===== src/rtl/alu_rr_scheduler.sv =====
// alu_rr_scheduler: round-robin front end sharing one 2-bit ALU
// between two clients, with a registered, ID-tagged response.

module alu_rr_alu (
    input  logic [1:0] i_a,
    input  logic [1:0] i_b,
    input  logic [2:0] i_sel,
    output logic [1:0] o_result,
    output logic       o_carry,
    output logic       o_err
);

    logic [2:0] w_ext;

    // Bit 2 of the 3-bit intermediate is carry for ADD, borrow for SUB.
    always_comb begin
        w_ext = 3'b000;
        o_err = 1'b0;
        unique case (i_sel)
            3'b000:  w_ext = {1'b0, i_a} + {1'b0, i_b};
            3'b001:  w_ext = {1'b0, i_a} - {1'b0, i_b};
            3'b010:  w_ext = {1'b0, i_a & i_b};
            3'b011:  w_ext = {1'b0, i_a | i_b};
            3'b100:  w_ext = {1'b0, i_a ^ i_b};
            default: o_err = 1'b1;
        endcase
    end

    assign o_result = w_ext[1:0];
    assign o_carry  = w_ext[2];

endmodule

module alu_rr_scheduler (
    input  logic       clk,
    input  logic       rst_n,
    input  logic       req0_valid,
    output logic       req0_ready,
    input  logic [1:0] req0_a,
    input  logic [1:0] req0_b,
    input  logic [2:0] req0_sel,
    input  logic       req1_valid,
    output logic       req1_ready,
    input  logic [1:0] req1_a,
    input  logic [1:0] req1_b,
    input  logic [2:0] req1_sel,
    output logic       rsp_valid,
    input  logic       rsp_ready,
    output logic       rsp_id,
    output logic [1:0] rsp_result,
    output logic       rsp_carry,
    output logic       rsp_err,
    output logic [7:0] op_count
);

    typedef enum logic [1:0] {
        IDLE = 2'd0,
        EXEC = 2'd1,
        RESP = 2'd2
    } state_t;

    state_t     r_state;
    logic       r_ptr;
    logic [1:0] r_a;
    logic [1:0] r_b;
    logic [2:0] r_sel;
    logic       r_id;
    logic       r_rsp_valid;
    logic       r_rsp_id;
    logic [1:0] r_rsp_result;
    logic       r_rsp_carry;
    logic       r_rsp_err;
    logic [7:0] r_op_count;

    logic       w_idle;
    logic       w_gnt1;
    logic       w_take;
    logic [1:0] w_result;
    logic       w_carry;
    logic       w_err;

    // Readies are held low while reset is asserted, even in IDLE.
    assign w_idle = rst_n && (r_state == IDLE);
    assign w_gnt1 = req1_valid && (!req0_valid || r_ptr);
    assign w_take = w_idle && (req0_valid || req1_valid);

    assign req0_ready = w_idle && req0_valid && !w_gnt1;
    assign req1_ready = w_idle && w_gnt1;

    alu_rr_alu u_alu (
        .i_a      (r_a),
        .i_b      (r_b),
        .i_sel    (r_sel),
        .o_result (w_result),
        .o_carry  (w_carry),
        .o_err    (w_err)
    );

    always_ff @(posedge clk or negedge rst_n) begin
        if (!rst_n) begin
            r_state      <= IDLE;
            r_ptr        <= 1'b0;
            r_a          <= 2'b00;
            r_b          <= 2'b00;
            r_sel        <= 3'b000;
            r_id         <= 1'b0;
            r_rsp_valid  <= 1'b0;
            r_rsp_id     <= 1'b0;
            r_rsp_result <= 2'b00;
            r_rsp_carry  <= 1'b0;
            r_rsp_err    <= 1'b0;
            r_op_count   <= 8'd0;
        end else begin
            unique case (r_state)
                IDLE: begin
                    if (w_take) begin
                        r_a     <= w_gnt1 ? req1_a : req0_a;
                        r_b     <= w_gnt1 ? req1_b : req0_b;
                        r_sel   <= w_gnt1 ? req1_sel : req0_sel;
                        r_id    <= w_gnt1;
                        r_ptr   <= !w_gnt1;
                        r_state <= EXEC;
                    end
                end
                EXEC: begin
                    r_rsp_valid  <= 1'b1;
                    r_rsp_id     <= r_id;
                    r_rsp_result <= w_result;
                    r_rsp_carry  <= w_carry;
                    r_rsp_err    <= w_err;
                    r_state      <= RESP;
                end
                RESP: begin
                    if (rsp_ready) begin
                        r_rsp_valid <= 1'b0;
                        r_op_count  <= r_op_count + 8'd1;
                        r_state     <= IDLE;
                    end
                end
                default: r_state <= IDLE;
            endcase
        end
    end

    assign rsp_valid  = r_rsp_valid;
    assign rsp_id     = r_rsp_id;
    assign rsp_result = r_rsp_result;
    assign rsp_carry  = r_rsp_carry;
    assign rsp_err    = r_rsp_err;
    assign op_count   = r_op_count;

endmodule


===== config.mk =====
export PLATFORM = asap7
export DESIGN_NAME = alu_rr_scheduler
export DESIGN_NICKNAME = d
export VERILOG_FILES = /design/src/rtl/alu_rr_scheduler.sv
export SDC_FILE = /design/constraint.sdc
export NUM_CORES = 1
export LEC_CHECK = 0
export ABC_AREA = 1
export BUFFER_PORTS_ARGS = -buffer_cell BUFx4_ASAP7_75t_R
export CORE_MARGIN = 1.5
export CORE_UTILIZATION = 53
export CORNER = BC
export CTS_CLUSTER_DIAMETER = 25
export DETAILED_ROUTE_END_ITERATION = 12
export PLACE_DENSITY = 0.78
export SETUP_SLACK_MARGIN = 40.0
export SYNTH_ARGS = -nofsm -noshare
export SYNTH_HDL_FRONTEND = slang
export SYNTH_HIERARCHICAL = 1
export SYNTH_MINIMUM_KEEP_SIZE = 0
export SYNTH_SLANG_ARGS = --single-unit

===== constraint.sdc =====
# times in ps, capacitances in fF
create_clock -name clk -period 279 [get_ports clk]
set_input_delay 41.85 -clock clk [delete_from_list [all_inputs] [get_ports clk]]
set_output_delay 41.85 -clock clk [all_outputs]
set_load 5 [all_outputs]

===== asap7_excerpts/config.mk =====
# Some lines of asap7/config.mk
# A value set with ?= is a default, which the design's own settings replace.
export DONT_USE_CELLS          = *x1p*_ASAP7* *xp*_ASAP7*
export DONT_USE_CELLS          += SDF* ICG*
export IO_PLACER_H             ?= M4
export IO_PLACER_V             ?= M5
export MIN_ROUTING_LAYER       ?= M2
export MIN_CLK_ROUTING_LAYER   ?= M4
export MAX_ROUTING_LAYER       ?= M7

===== asap7_excerpts/tech.lef =====
# Some lines of asap7/lef/asap7_tech_1x_201209.lef
LAYER M2
  TYPE ROUTING ;
  DIRECTION HORIZONTAL ;
  WIDTH 0.018 ;
  PITCH 0.045 0.036 ;
END M2
LAYER M3
  TYPE ROUTING ;
  DIRECTION VERTICAL ;
  PITCH 0.036 ;
  WIDTH 0.018 ;
END M3
LAYER M4
  TYPE ROUTING ;
  DIRECTION HORIZONTAL ;
  PITCH 0.048 ;
  WIDTH 0.024 ;
END M4
LAYER M5
  TYPE ROUTING ;
  DIRECTION VERTICAL ;
  PITCH 0.048 ;
  WIDTH 0.024 ;
END M5
LAYER M6
  TYPE ROUTING ;
  DIRECTION HORIZONTAL ;
  PITCH 0.064 ;
  WIDTH 0.032 ;
END M6
LAYER M7
  TYPE ROUTING ;
  DIRECTION VERTICAL ;
  PITCH 0.064 ;
  WIDTH 0.032 ;
  TYPE ROUTING ;
  DIRECTION VERTICAL ;
END M7
# Some lines of asap7/lef/asap7sc7p5t_28_R_1x_220121a.lef
SITE asap7sc7p5t
  CLASS CORE ;
  SIZE 0.054 BY 0.270 ;
END asap7sc7p5t

===== asap7_excerpts/setRC.tcl =====
# Some lines of asap7/setRC.tcl
# Resistance in kohm and capacitance in fF, per um of wire. Final timing uses extracted values instead.
set_layer_rc -layer M2 -resistance 4.62311E-02 -capacitance 1.84542E-01
set_layer_rc -layer M3 -resistance 3.63251E-02 -capacitance 1.53955E-01
set_layer_rc -layer M4 -resistance 2.03083E-02 -capacitance 1.89434E-01
set_layer_rc -layer M5 -resistance 1.93005E-02 -capacitance 1.71593E-01
set_layer_rc -layer M6 -resistance 1.18619E-02 -capacitance 1.76146E-01
set_layer_rc -layer M7 -resistance 1.25311E-02 -capacitance 1.47030E-01
set_wire_rc -signal -resistance 3.23151E-02 -capacitance 1.73323E-01
set_wire_rc -clock -resistance 5.13971E-02 -capacitance 1.44549E-01

===== asap7_excerpts/cells.lib =====
/* An excerpt, not the whole library; the values are those that the flow read. Cells: for some kinds
   of gate, the type with the most total area after synthesis of run 1. It also covers part of the
   worst setup path after synthesis of run 1. Delay tables are given for some arcs of that path. Of
   an arc's conditions, only those that set its delay on the path are kept. The other tables are
   samples, cut to their first index points. Units and nominal conditions, the same in each file,
   are given once. Other cells, attributes and tables are omitted. */
/* asap7/lib/NLDM/asap7sc7p5t_AO_RVT_FF_nldm_211120.lib.gz */
library (asap7sc7p5t_AO_RVT_FF_nldm_211120) {
  delay_model : table_lookup;
  capacitive_load_unit (1,ff);
  leakage_power_unit : "1pW";
  time_unit : "1ps";
  voltage_unit : "1V";
  nom_temperature : 0;
  nom_voltage : 0.77;
  operating_conditions (PVT_0P77V_0C) {
    process : 1;
    temperature : 0;
    voltage : 0.77;
  }
  cell (AOI21x1_ASAP7_75t_R) {
    area : 0.11664;
    leakage_power () {
      value : 80.7926;
    }
    pin (Y) {
      direction : output;
      function : "(!A1 * !B) + (!A2 * !B)";
    }
    pin (A1) {
      direction : input;
      capacitance : 1.23979;
    }
    pin (A2) {
      direction : input;
      capacitance : 1.08977;
    }
    pin (B) {
      direction : input;
      capacitance : 1.24162;
    }
  }
}
/* asap7/lib/NLDM/asap7sc7p5t_INVBUF_RVT_FF_nldm_220122.lib.gz */
library (asap7sc7p5t_INVBUF_RVT_FF_nldm_211120) {
  lu_table_template (delay_template_7x7_x1) {
    variable_1 : input_net_transition;
    variable_2 : total_output_net_capacitance;
  }
  cell (INVx1_ASAP7_75t_R) {
    area : 0.04374;
    pin (Y) {
      direction : output;
      function : "!A";
      timing () {
        related_pin : "A";
        timing_sense : negative_unate;
        timing_type : combinational;
        cell_rise (delay_template_7x7_x1) {
          index_1 ("5, 10, 20, 40, 80, 160, 320");
          index_2 ("0.72, 1.44, 2.88, 5.76, 11.52, 23.04, 46.08");
          values ( \
            "5.14806, 7.10554, 10.9386, 18.4988, 33.611, 63.8098, 124.057", \
            "6.61307, 8.77241, 12.5882, 20.1878, 35.2695, 65.3812, 125.717", \
            "8.68634, 11.5546, 16.0743, 23.6779, 38.7117, 68.7532, 129.057", \
            "11.5826, 15.3862, 21.4407, 30.6086, 45.8807, 76.0423, 136.01", \
            "15.5679, 20.7902, 28.861, 41.2033, 59.6935, 89.9615, 149.886", \
            "21.3729, 28.3053, 39.0587, 55.8996, 80.5968, 117.616, 178.899", \
            "30.1036, 39.2435, 53.6985, 75.924, 109.691, 159.007, 233.942" \
          );
        }
      }
    }
    pin (A) {
      direction : input;
      capacitance : 0.683716;
    }
  }
}
/* asap7/lib/NLDM/asap7sc7p5t_OA_RVT_FF_nldm_211120.lib.gz */
library (asap7sc7p5t_OA_RVT_FF_nldm_211120) {
  lu_table_template (delay_template_7x7_x1) {
    variable_1 : input_net_transition;
    variable_2 : total_output_net_capacitance;
  }
  cell (OAI21x1_ASAP7_75t_R) {
    area : 0.11664;
    leakage_power () {
      value : 91.5746;
    }
    pin (Y) {
      direction : output;
      function : "(!A1 * !A2) + (!B)";
      timing () {
        related_pin : "B";
        timing_sense : negative_unate;
        timing_type : combinational;
        when : "(!A1 * A2)";
        cell_fall (delay_template_7x7_x1) {
          index_1 ("5, 10, 20, 40, 80, 160, 320");
          index_2 ("0.72, 1.44, 2.88, 5.76, 11.52, 23.04, 46.08");
          values ( \
            "6.41503, 7.94793, 10.8912, 16.7177, 28.2227, 51.147, 97.0031", \
            "7.78411, 9.36725, 12.2977, 18.1639, 29.6751, 52.5956, 98.4508", \
            "9.66994, 11.7389, 15.2334, 21.1872, 32.652, 55.5896, 101.466", \
            "12.1052, 14.8063, 19.3571, 26.8192, 38.8282, 61.7045, 107.501", \
            "15.1958, 18.5703, 24.6103, 34.2527, 49.8587, 74.4561, 119.809", \
            "19.0765, 23.6156, 31.3625, 44.044, 64.2325, 95.8091, 145.462", \
            "23.9002, 29.6323, 39.6863, 56.1053, 82.5741, 124.173, 187.561" \
          );
        }
      }
    }
    pin (A1) {
      direction : input;
      capacitance : 1.23921;
    }
    pin (A2) {
      direction : input;
      capacitance : 1.07892;
    }
    pin (B) {
      direction : input;
      capacitance : 1.37889;
    }
  }
}
/* asap7/lib/NLDM/asap7sc7p5t_SIMPLE_RVT_FF_nldm_211120.lib.gz */
library (asap7sc7p5t_SIMPLE_RVT_FF_nldm_250407) {
  lu_table_template (delay_template_7x7) {
    variable_1 : input_net_transition;
    variable_2 : total_output_net_capacitance;
  }
  cell (NOR2x1_ASAP7_75t_R) {
    area : 0.08748;
    cell_leakage_power : 45.8729;
    leakage_power () {
      value : 45.8729;
    }
    pin (Y) {
      direction : output;
      function : "(!A * !B)";
    }
    pin (A) {
      direction : input;
      capacitance : 1.08944;
    }
    pin (B) {
      direction : input;
      capacitance : 1.10419;
    }
  }
  cell (NOR3x1_ASAP7_75t_R) {
    area : 0.16038;
    pin (Y) {
      direction : output;
      function : "(!A * !B * !C)";
      timing () {
        related_pin : "C";
        timing_sense : negative_unate;
        timing_type : combinational;
        cell_fall (delay_template_7x7) {
          index_1 ("5, 10, 20, 40, 80, 160, 320");
          index_2 ("0.72, 1.44, 2.88, 5.76, 11.52, 23.04, 46.08");
          values ( \
            "9.46702, 11.3355, 14.909, 21.8087, 35.3605, 62.1878, 115.78", \
            "10.9553, 12.8397, 16.4296, 23.3485, 36.9095, 63.7837, 117.33", \
            "13.9144, 15.9371, 19.5794, 26.5266, 40.0999, 66.9701, 120.523", \
            "18.2195, 20.7894, 25.2913, 32.9213, 46.5685, 73.4591, 127.014", \
            "24.1915, 27.4813, 33.2726, 43.1563, 59.2209, 86.4875, 140.026", \
            "32.654, 36.8477, 44.2819, 57.0853, 78.0129, 111.281, 166.194", \
            "45.3002, 50.6553, 60.1457, 76.5479, 103.762, 147.212, 215.181" \
          );
        }
      }
    }
    pin (A) {
      direction : input;
      capacitance : 1.43523;
    }
    pin (B) {
      direction : input;
      capacitance : 1.39649;
    }
    pin (C) {
      direction : input;
      capacitance : 1.3572;
    }
  }
}
/* asap7/lib/NLDM/asap7sc7p5t_SEQ_RVT_FF_nldm_220123.lib */
library (asap7sc7p5t_SEQ_RVT_FF_nldm_220123) {
  power_lut_template (passive_power_template_7x1) {
    variable_1 : input_transition_time;
  }
  cell (DFFASRHQNx1_ASAP7_75t_R) {
    area : 0.37908;
    leakage_power () {
      value : 190.671;
    }
    pin (QN) {
      direction : output;
      function : "IQN";
    }
    pin (CLK) {
      direction : input;
      capacitance : 0.503152;
      internal_power () {
        when : "(!D * !RESETN * !SETN * !QN)";
        rise_power (passive_power_template_7x1) {
          index_1 ("5, 10");
          values ( \
            "0.3345, 0.32966" \
          );
        }
      }
    }
    pin (D) {
      direction : input;
      capacitance : 0.623429;
    }
    pin (RESETN) {
      direction : input;
      capacitance : 0.802909;
    }
    pin (SETN) {
      direction : input;
      capacitance : 1.16446;
    }
    ff (IQN,IQNN) {
      clear : "!SETN";
      clocked_on : "CLK";
      next_state : "!D";
      preset : "!RESETN";
    }
  }
}

Cells and area after synthesis of run 1, for the excerpt's cell types
Instances and area
  DFFASRHQNx1: count 25, area 9.477 um^2
  OAI21x1: count 17, area 1.983 um^2
  NOR2x1: count 18, area 1.575 um^2
  AOI21x1: count 11, area 1.283 um^2
  INVx1: count 29, area 1.268 um^2
  NOR3x1: count 1, area 0.160 um^2
  types not in the excerpt (23): count 63, area 7.290 um^2
  all cells: count 164, area 23.036 um^2

Cell delays on the worst setup path before layout of run 1
Ideal clock, no wire load.
Start of the path
  path type: reg2reg
  launch clock arrival: 0.0 ps
Arcs
  DFFASRHQNx1: arc CLK to QN, edges rise to fall, input slew 0.0 ps, fanout 1, load capacitance 0.68 fF, arc delay 34.8 ps
  INVx1: arc A to Y, edges fall to rise, input slew 14.1 ps, fanout 5, load capacitance 7.20 fF, arc delay 25.4 ps
  INVx2: arc A to Y, edges rise to fall, input slew 44.7 ps, fanout 3, load capacitance 4.91 fF, arc delay 17.2 ps
  NAND2x2: arc B to Y, edges fall to rise, input slew 21.5 ps, fanout 2, load capacitance 2.13 fF, arc delay 11.8 ps
  OAI21x1: arc A2 to Y, edges rise to fall, input slew 13.1 ps, fanout 1, load capacitance 1.69 fF, arc delay 9.6 ps
  XOR2x1: arc A to Y, edges fall to fall, input slew 18.4 ps, fanout 1, load capacitance 1.65 fF, arc delay 20.9 ps
  FAx1: arc CI to SN, edges fall to rise, input slew 17.4 ps, fanout 1, load capacitance 1.30 fF, arc delay 35.9 ps
  NOR3x1: arc C to Y, edges rise to fall, input slew 36.8 ps, fanout 1, load capacitance 1.24 fF, arc delay 19.3 ps
  AOI21x1: arc B to Y, edges fall to rise, input slew 20.7 ps, fanout 1, load capacitance 1.38 fF, arc delay 13.8 ps
  OAI21x1: arc B to Y, edges rise to fall, input slew 16.7 ps, fanout 1, load capacitance 0.61 fF, arc delay 8.8 ps
  AO21x1: arc A1 to Y, edges fall to fall, input slew 10.1 ps, fanout 1, load capacitance 0.62 fF, arc delay 15.5 ps
At the end point
  arrival time: 213.0 ps
  required time: 273.4 ps
  slack: 60.4 ps

==> impl_metrics.yaml, run 1 <==
clock_network:
  cts_buffers: 3
  postCtsHoldBufs: 0
  cts_buffer_depth: 2
  cts_tree: "built"
  root_buffer: "BUFx2"
  cts-htree-levels: 1
  clkTransAtPathRegs_ps: 34
  clock_sinks: 25
  clk_latency_ps: 38
  cts_setup_buffers: 0
route:
  ant_nets: 0
  drtIter0Drc: 17
  drc: 0
  dr.pass1.iters: 3
  drt_wl_total_um: 385
  vias_per_cell: 5.38
  wl_per_cell_um: 1.42
  vias: 1457
sta:
  rsz0062_at_grt: "false"
  fin_crit_sh_pct: 82.6
  max_slew_margin_pct: 78.8
  period_minus_slack_ps: 230
  slew_violations: 0
  hold_viol: 0
  setup_tns_ps: 0
  fmaxAchievable_mhz: 4340
  worstMarginPinSlew_ps: 67.9
  setup_viol: 0
  skew_ps: 3.67
hold_path:
  hold_path_class: "in2async"
grt:
  grt_usage_pct: 5.66
  grt_overflow: 0
  grt_pass1_wl_um: 665
  grt_pass1_vias: 1402
  grt_max_degree: 27
power_and_ir_drop:
  power_density_nw_per_um2: 27400
  peakVddDrop_mv: 8.08
  power_frac_comb_pct: 60.9
  power.clock.fraction_pct: 7.8
  pwr-share-seq_pct: 31.2
  swShare_pct: 46.5
  internal_power_mw: 0.424
  p_leak_nw: 15.0
  power_switching_mw: 0.368
synth:
  yosysMostFrequentCell: "INVx1"
  synth_seq_area_share_pct: 41.1
  yosysWarnings: 33
  synth_top_area_share_pct: 41.1
  synth.top_cells.by_count: "29 x INVx1, 25 x DFFASRHQNx1, 18 x NOR2x1, 17 x OAI21x1, 12 x AND2x2"
  async_reset_ff_share_pct: 100
  netlist-cell-type-count: 29
  synth_flop_cell: "DFFASRHQNx1"
  avgSynthCellArea_sq_um: 0.140
  synth.cell_area_sq_um: 23.0
  synth_top_area_cell: "DFFASRHQNx1"
  synth-seq-cells: 25
  synthCells: 164
  synthTopCellsByArea: "DFFASRHQNx1 41%, OAI21x1 8.6%, NOR2x1 6.8%"
critical_path:
  crit_fanout: 4
  critPathLaunchType: "flip-flop"
  worst_ep_required_time_ps: 237
  worstSetupPathType: "reg2out"
  end_kind: "primary output"
  worst-endpoint-arrival_ps: 188
  cp_slowest_stage_delay_ps: 63
  critPathSlowestCell: "DFFASRHQNx1"
  cp_cell_sequence: "AND3x2 > INVx3 > NOR2x2 > NAND2x1 > INVx1 > BUFx4"
layout:
  seqCellArea_sq_um: 9.48
  diodes: 0
  multiInputGateArea_sq_um: 11.2
  area_delta_synth_final_pct: 25.5
  fillers: 213
  finalNonFillerCells: 271
  final_util_pct: 71.3
  drive_gt1_share_pct: 35.6
  nets: 246
run:
  maxCapViolCount: 0
floorplan:
  io_pins: 35
  die_h_um: 9.59
  die_area_sq_um: 92.0
  die_w_um: 9.59
  core-area_sq_um: 40.6
  initial_core_util_pct: 56.8
  rows: 23
placement:
  hpwlAfterDp_um: 326
  portBuffers: 34
  post-place-cells: 267
  gp_congestion: 0.502
run_status:
  status: "finished, final reports clean"
## cell usage in the layout (no fill, tap or decap), drive strengths merged, types with 3 or more instances in the layout
cell type / n
DFFASRHQN: 25
NAND3: 3
TIEHI: 25
INV: 38
BUF: 38
AOI21: 11
AND3: 3
AO21: 5
AND2: 13
NOR2: 21
XOR2: 9
NAND2: 11
OAI21: 17
## cell type report
type	instances	share of cell area (%)
Tie cell	25	3.78
Timing Repair Buffer	35	12.3
Sequential cell	25	32.8
Tap cell	46	4.64
Multi-Input combinational cell	99	38.9
Clock inverter	1	0.303
Inverter	37	6.56
Clock buffer	3	0.756
## critical path: cells and delay by family (launching register included)
| family | cells | cell delay (ps) |
|---|---|---|
| flip-flops | 1 | 63 |
| buffers and inverters | 3 | 39 |
| AND/OR/NAND/NOR | 3 | 47 |
## worst paths after layout
check	startpoint	to	slack, ps	cells past startpoint
max in group asynchronous	rst_n	r_sel[1]	256	1
hold reg to reg	r_a[1]	r_a[1]	39	1
min in group clk	rsp_ready	r_state[1]	12	2
hold / removal	rst_n	rsp_carry	3	1
setup reg to reg	r_sel[2]	rsp_result[1]	50	10
setup / recovery	r_state[0]	req0_ready	49	6
## cells by family (layout without fill, tap and decap cells)
logic type                 after synthesis  count (layout)  share of synthesized area (%)
DFF                                     25              25                           41.1
adders and majority gates                1               1                          0.886
buffers and inverters                   39              76                           9.87
other                                    1              25                          0.190
AOI/OAI and AO/OA                       35              35                           17.0
xor gates and xnor gates                10              10                           7.09
and+or+nand+nor                         53              53                           23.9
## power by group through the flow
stage | Clock (mW) | Combinational (mW) | Sequential [mW]
after floorplan | 0 | 0.400 | 0.247
after global placement | 0 | 0.474 | 0.249
after detailed placement | 0 | 0.484 | 0.251
after CTS | 0.0633 | 0.485 | 0.247
after global routing | 0.0661 | 0.505 | 0.251
final | 0.0621 | 0.483 | 0.247
## timing repair
action                     CTS  global route
pin swaps                    0             1
gates resized for setup      1             1
hold endpoints to repair     0             0
setup endpoints to repair    1             1
## per-stage QoR
step	worst slack [ps]	hold slack, ps	instance area [sq um]	total power [mW]
after floorplan	60.4	24.9	24.1	0.647
final	48.7	3.24	28.9	0.792
after global placement	50.4	37.9	28.6	0.724
after global routing	41.6	2.99	28.9	0.822
after CTS	46.4	7.14	28.9	0.795
after detailed placement	41.1	38.2	28.6	0.735
## state kept, by name, indices dropped and copies added, names as in the netlist
register / count
op_count: 8
r_a: 2
r_b: 2
r_id: 1
r_ptr: 1
r_sel: 3
r_state: 2
rsp_carry: 1
rsp_err: 1
rsp_id: 1
rsp_result: 2
rsp_valid: 1
## routing by layer
layer  vias to the layer above  global-route usage, %  wire (um)
M2                         784                   12.1        146
M1                         585                      -          -
M4                          18                   2.45         35
M3                          70                   11.4        188
M7                           -                      0          0
M6                           0                      0          0
M5                           0                   1.78         14
Power figures use the tool's default switching activity.
==> inputs of run 2 (changes only) <==
--- a/config.mk
+++ b/config.mk
@@ -8,11 +8,11 @@
 export ABC_AREA = 1
 export BUFFER_PORTS_ARGS = -buffer_cell BUFx4_ASAP7_75t_R
 export CORE_MARGIN = 1.5
-export CORE_UTILIZATION = 53
+export CORE_UTILIZATION = 50
 export CORNER = BC
 export CTS_CLUSTER_DIAMETER = 25
 export DETAILED_ROUTE_END_ITERATION = 12
-export PLACE_DENSITY = 0.78
+export PLACE_DENSITY = 0.77
 export SETUP_SLACK_MARGIN = 40.0
 export SYNTH_ARGS = -nofsm -noshare
 export SYNTH_HDL_FRONTEND = slang
==> constraint.sdc (replaced) <==
# times in ps, capacitances in fF
create_clock -name clk -period 210 [get_ports clk]
set_input_delay 31.5 -clock clk [delete_from_list [all_inputs] [get_ports clk]]
set_output_delay 31.5 -clock clk [all_outputs]
set_load 5 [all_outputs]
==> impl_metrics.yaml, run 2 (synthesized netlist as in run 1, its figures left out) <==
sta:
  fmaxAchievable_mhz: 4840
  worstMarginPinSlew_ps: 58.7
  holdWs_ps: 8.35
  setup_viol: 0
  hold_viol: 0
  setup_tns_ps: 0
  finalWorstSetupSlack_ps: 3.35
  period_minus_slack_ps: 207
  skew_ps: 4.93
  fin_crit_sh_pct: 98.4
  slew_violations: 0
  max_slew_margin_pct: 81.6
  rsz0062_at_grt: "true"
layout:
  multiInputGateArea_sq_um: 11.3
  fin_area_sq_um: 31.1
  layout_commonest_cell: "BUFx4"
  nets: 267
  fillers: 249
  largest_register_ffs: 8
  seqCellArea_sq_um: 9.48
  drive_gt1_share_pct: 42.3
  diodes: 0
  area_delta_synth_final_pct: 34.8
  final_cell_mix: "32 x BUFx4, 25 x INVx1, 25 x DFFASRHQNx1, 25 x TIEHIx1, 19 x BUFx3"
grt:
  grt_overflow: 0
  grt_max_degree: 26
  grt_pass1_wl_um: 672
  grt_usage_pct: 5.26
  grt_pass1_vias: 1488
route:
  vias: 1508
  ant_nets: 0
  dr.pass1.iters: 2
  drc: 0
  wl_per_cell_um: 1.31
  drt_wl_total_um: 385
  vias_per_cell: 5.13
  drtIter0Drc: 22
critical_path:
  worst_ep_required_time_ps: 237
  crit_fanout: 2
  crit_top_cell: "OAI21x1"
  r2r-end: "rsp_result[1]"
  critPathLaunchType: "flip-flop"
  cp_cell_sequence: "INVx2 > INVx6 > NAND2x2 > OAI21x1 > XOR2x1 > FAx1 > NOR3x1 > AOI21x1 > OAI21x1 > AO21x1"
  critPathSlowestCell: "DFFASRHQNx1"
  rr_worst_depth: 10
  end_kind: "flip-flop"
  r2r_start: "r_sel[2]"
  critPathLaunch: "r_sel[2]"
  worstSetupPathType: "reg2reg"
  reg2reg_slack_ps: 3
  critPathCapture: "rsp_result[1]"
  worst-endpoint-arrival_ps: 234
  cp_slowest_stage_delay_ps: 50
power_and_ir_drop:
  p_leak_nw: 17.1
  power_density_nw_per_um2: 36500
  peakVddDrop_mv: 6.61
  total_power_mw: 1.13
placement:
  hpwlAfterDp_um: 320
  place_ws_ps: 1.23
  gp_congestion: 0.487
  portBuffers: 34
  dpl_cell_area_sq_um: 29.4
clock_network:
  clock_sinks: 25
  cts_tree: "built"
  cts_buffer_depth: 2
  clk_latency_ps: 39
  root_buffer: "BUFx2"
  clkTransAtPathRegs_ps: 36
  cts-htree-levels: 1
  cts_buffers: 3
floorplan:
  core-area_sq_um: 43.7
  die_h_um: 9.79
  die_w_um: 9.79
  io_pins: 35
  die_area_sq_um: 95.8
  initial_core_util_pct: 52.7
  rows: 24
run_status:
  status: "finished, final reports clean"
hold_path:
  hold_path_class: "in2async"
run:
  maxCapViolCount: 0
-- run 2: metal layers --
layer  part of all wire (%)  wire length (um)  global-route usage (%)
M6                        0                 0                       0
M3                       50               191                    10.6
M4                      8.6                33                    2.16
M7                        0                 0                       0
M5                      2.1                 8                    1.90
M2                       39               152                    11.0
-- run 2: per-stage QoR --
| step | std cells | utilization, % |
|---|---|---|
| finish | 294 | 71.0 |
| global route | 294 | 71.0 |
| CTS | 286 | 69.1 |
| detailed placement | 277 | 67.3 |
| global placement | 277 | 67.3 |
| floorplan | 188 | - |
-- run 2: final cells by class --
cell class / count / area share, %
well taps: 48 / 4.51
inverters: 37 / 6.20
clock buffers: 3 / 0.704
flip-flops and latches: 25 / 30.5
tie cells: 25 / 3.52
multi-input cells: 99 / 36.4
clock inverters: 1 / 0.282
repair buffers: 56 / 17.9
-- run 2: worst max-delay path: cells and delay by family (launching register included) --
| kind | cells | cell delay [ps] |
|---|---|---|
| flip-flops | 1 | 50 |
| adder cells (fa/ha/maj) | 1 | 41 |
| AO/OA/AOI/OAI | 4 | 39 |
| AND/OR/NAND/NOR | 2 | 22 |
| buffers and inverters | 2 | 21 |
| XOR/XNOR | 1 | 21 |
-- run 2: how the worst min path moves through the flow --
stage / to / cells after the start
global placement: r_b[1] / 1
finish: rsp_id / 2
global route: r_b[0] / 3
CTS: r_state[1] / 2
floorplan: op_count[0] / 0
detailed placement: r_a[1] / 1
-- run 2: what timing repair did --
action,4_1_cts,5_1_grt
setup endpoints to repair,8,11
pin swaps,5,5
resized for setup,3,5
setup buffers,5,7
hold buffers,0,1
endpoints found under the hold margin,0,1
-- run 2: power breakdown --
part	internal (mW)	leakage (nW)	switching, mW
registers	0.270	2.89	0.0524
clock network	0.0230	0.196	0.0601
logic	0.333	14.0	0.393
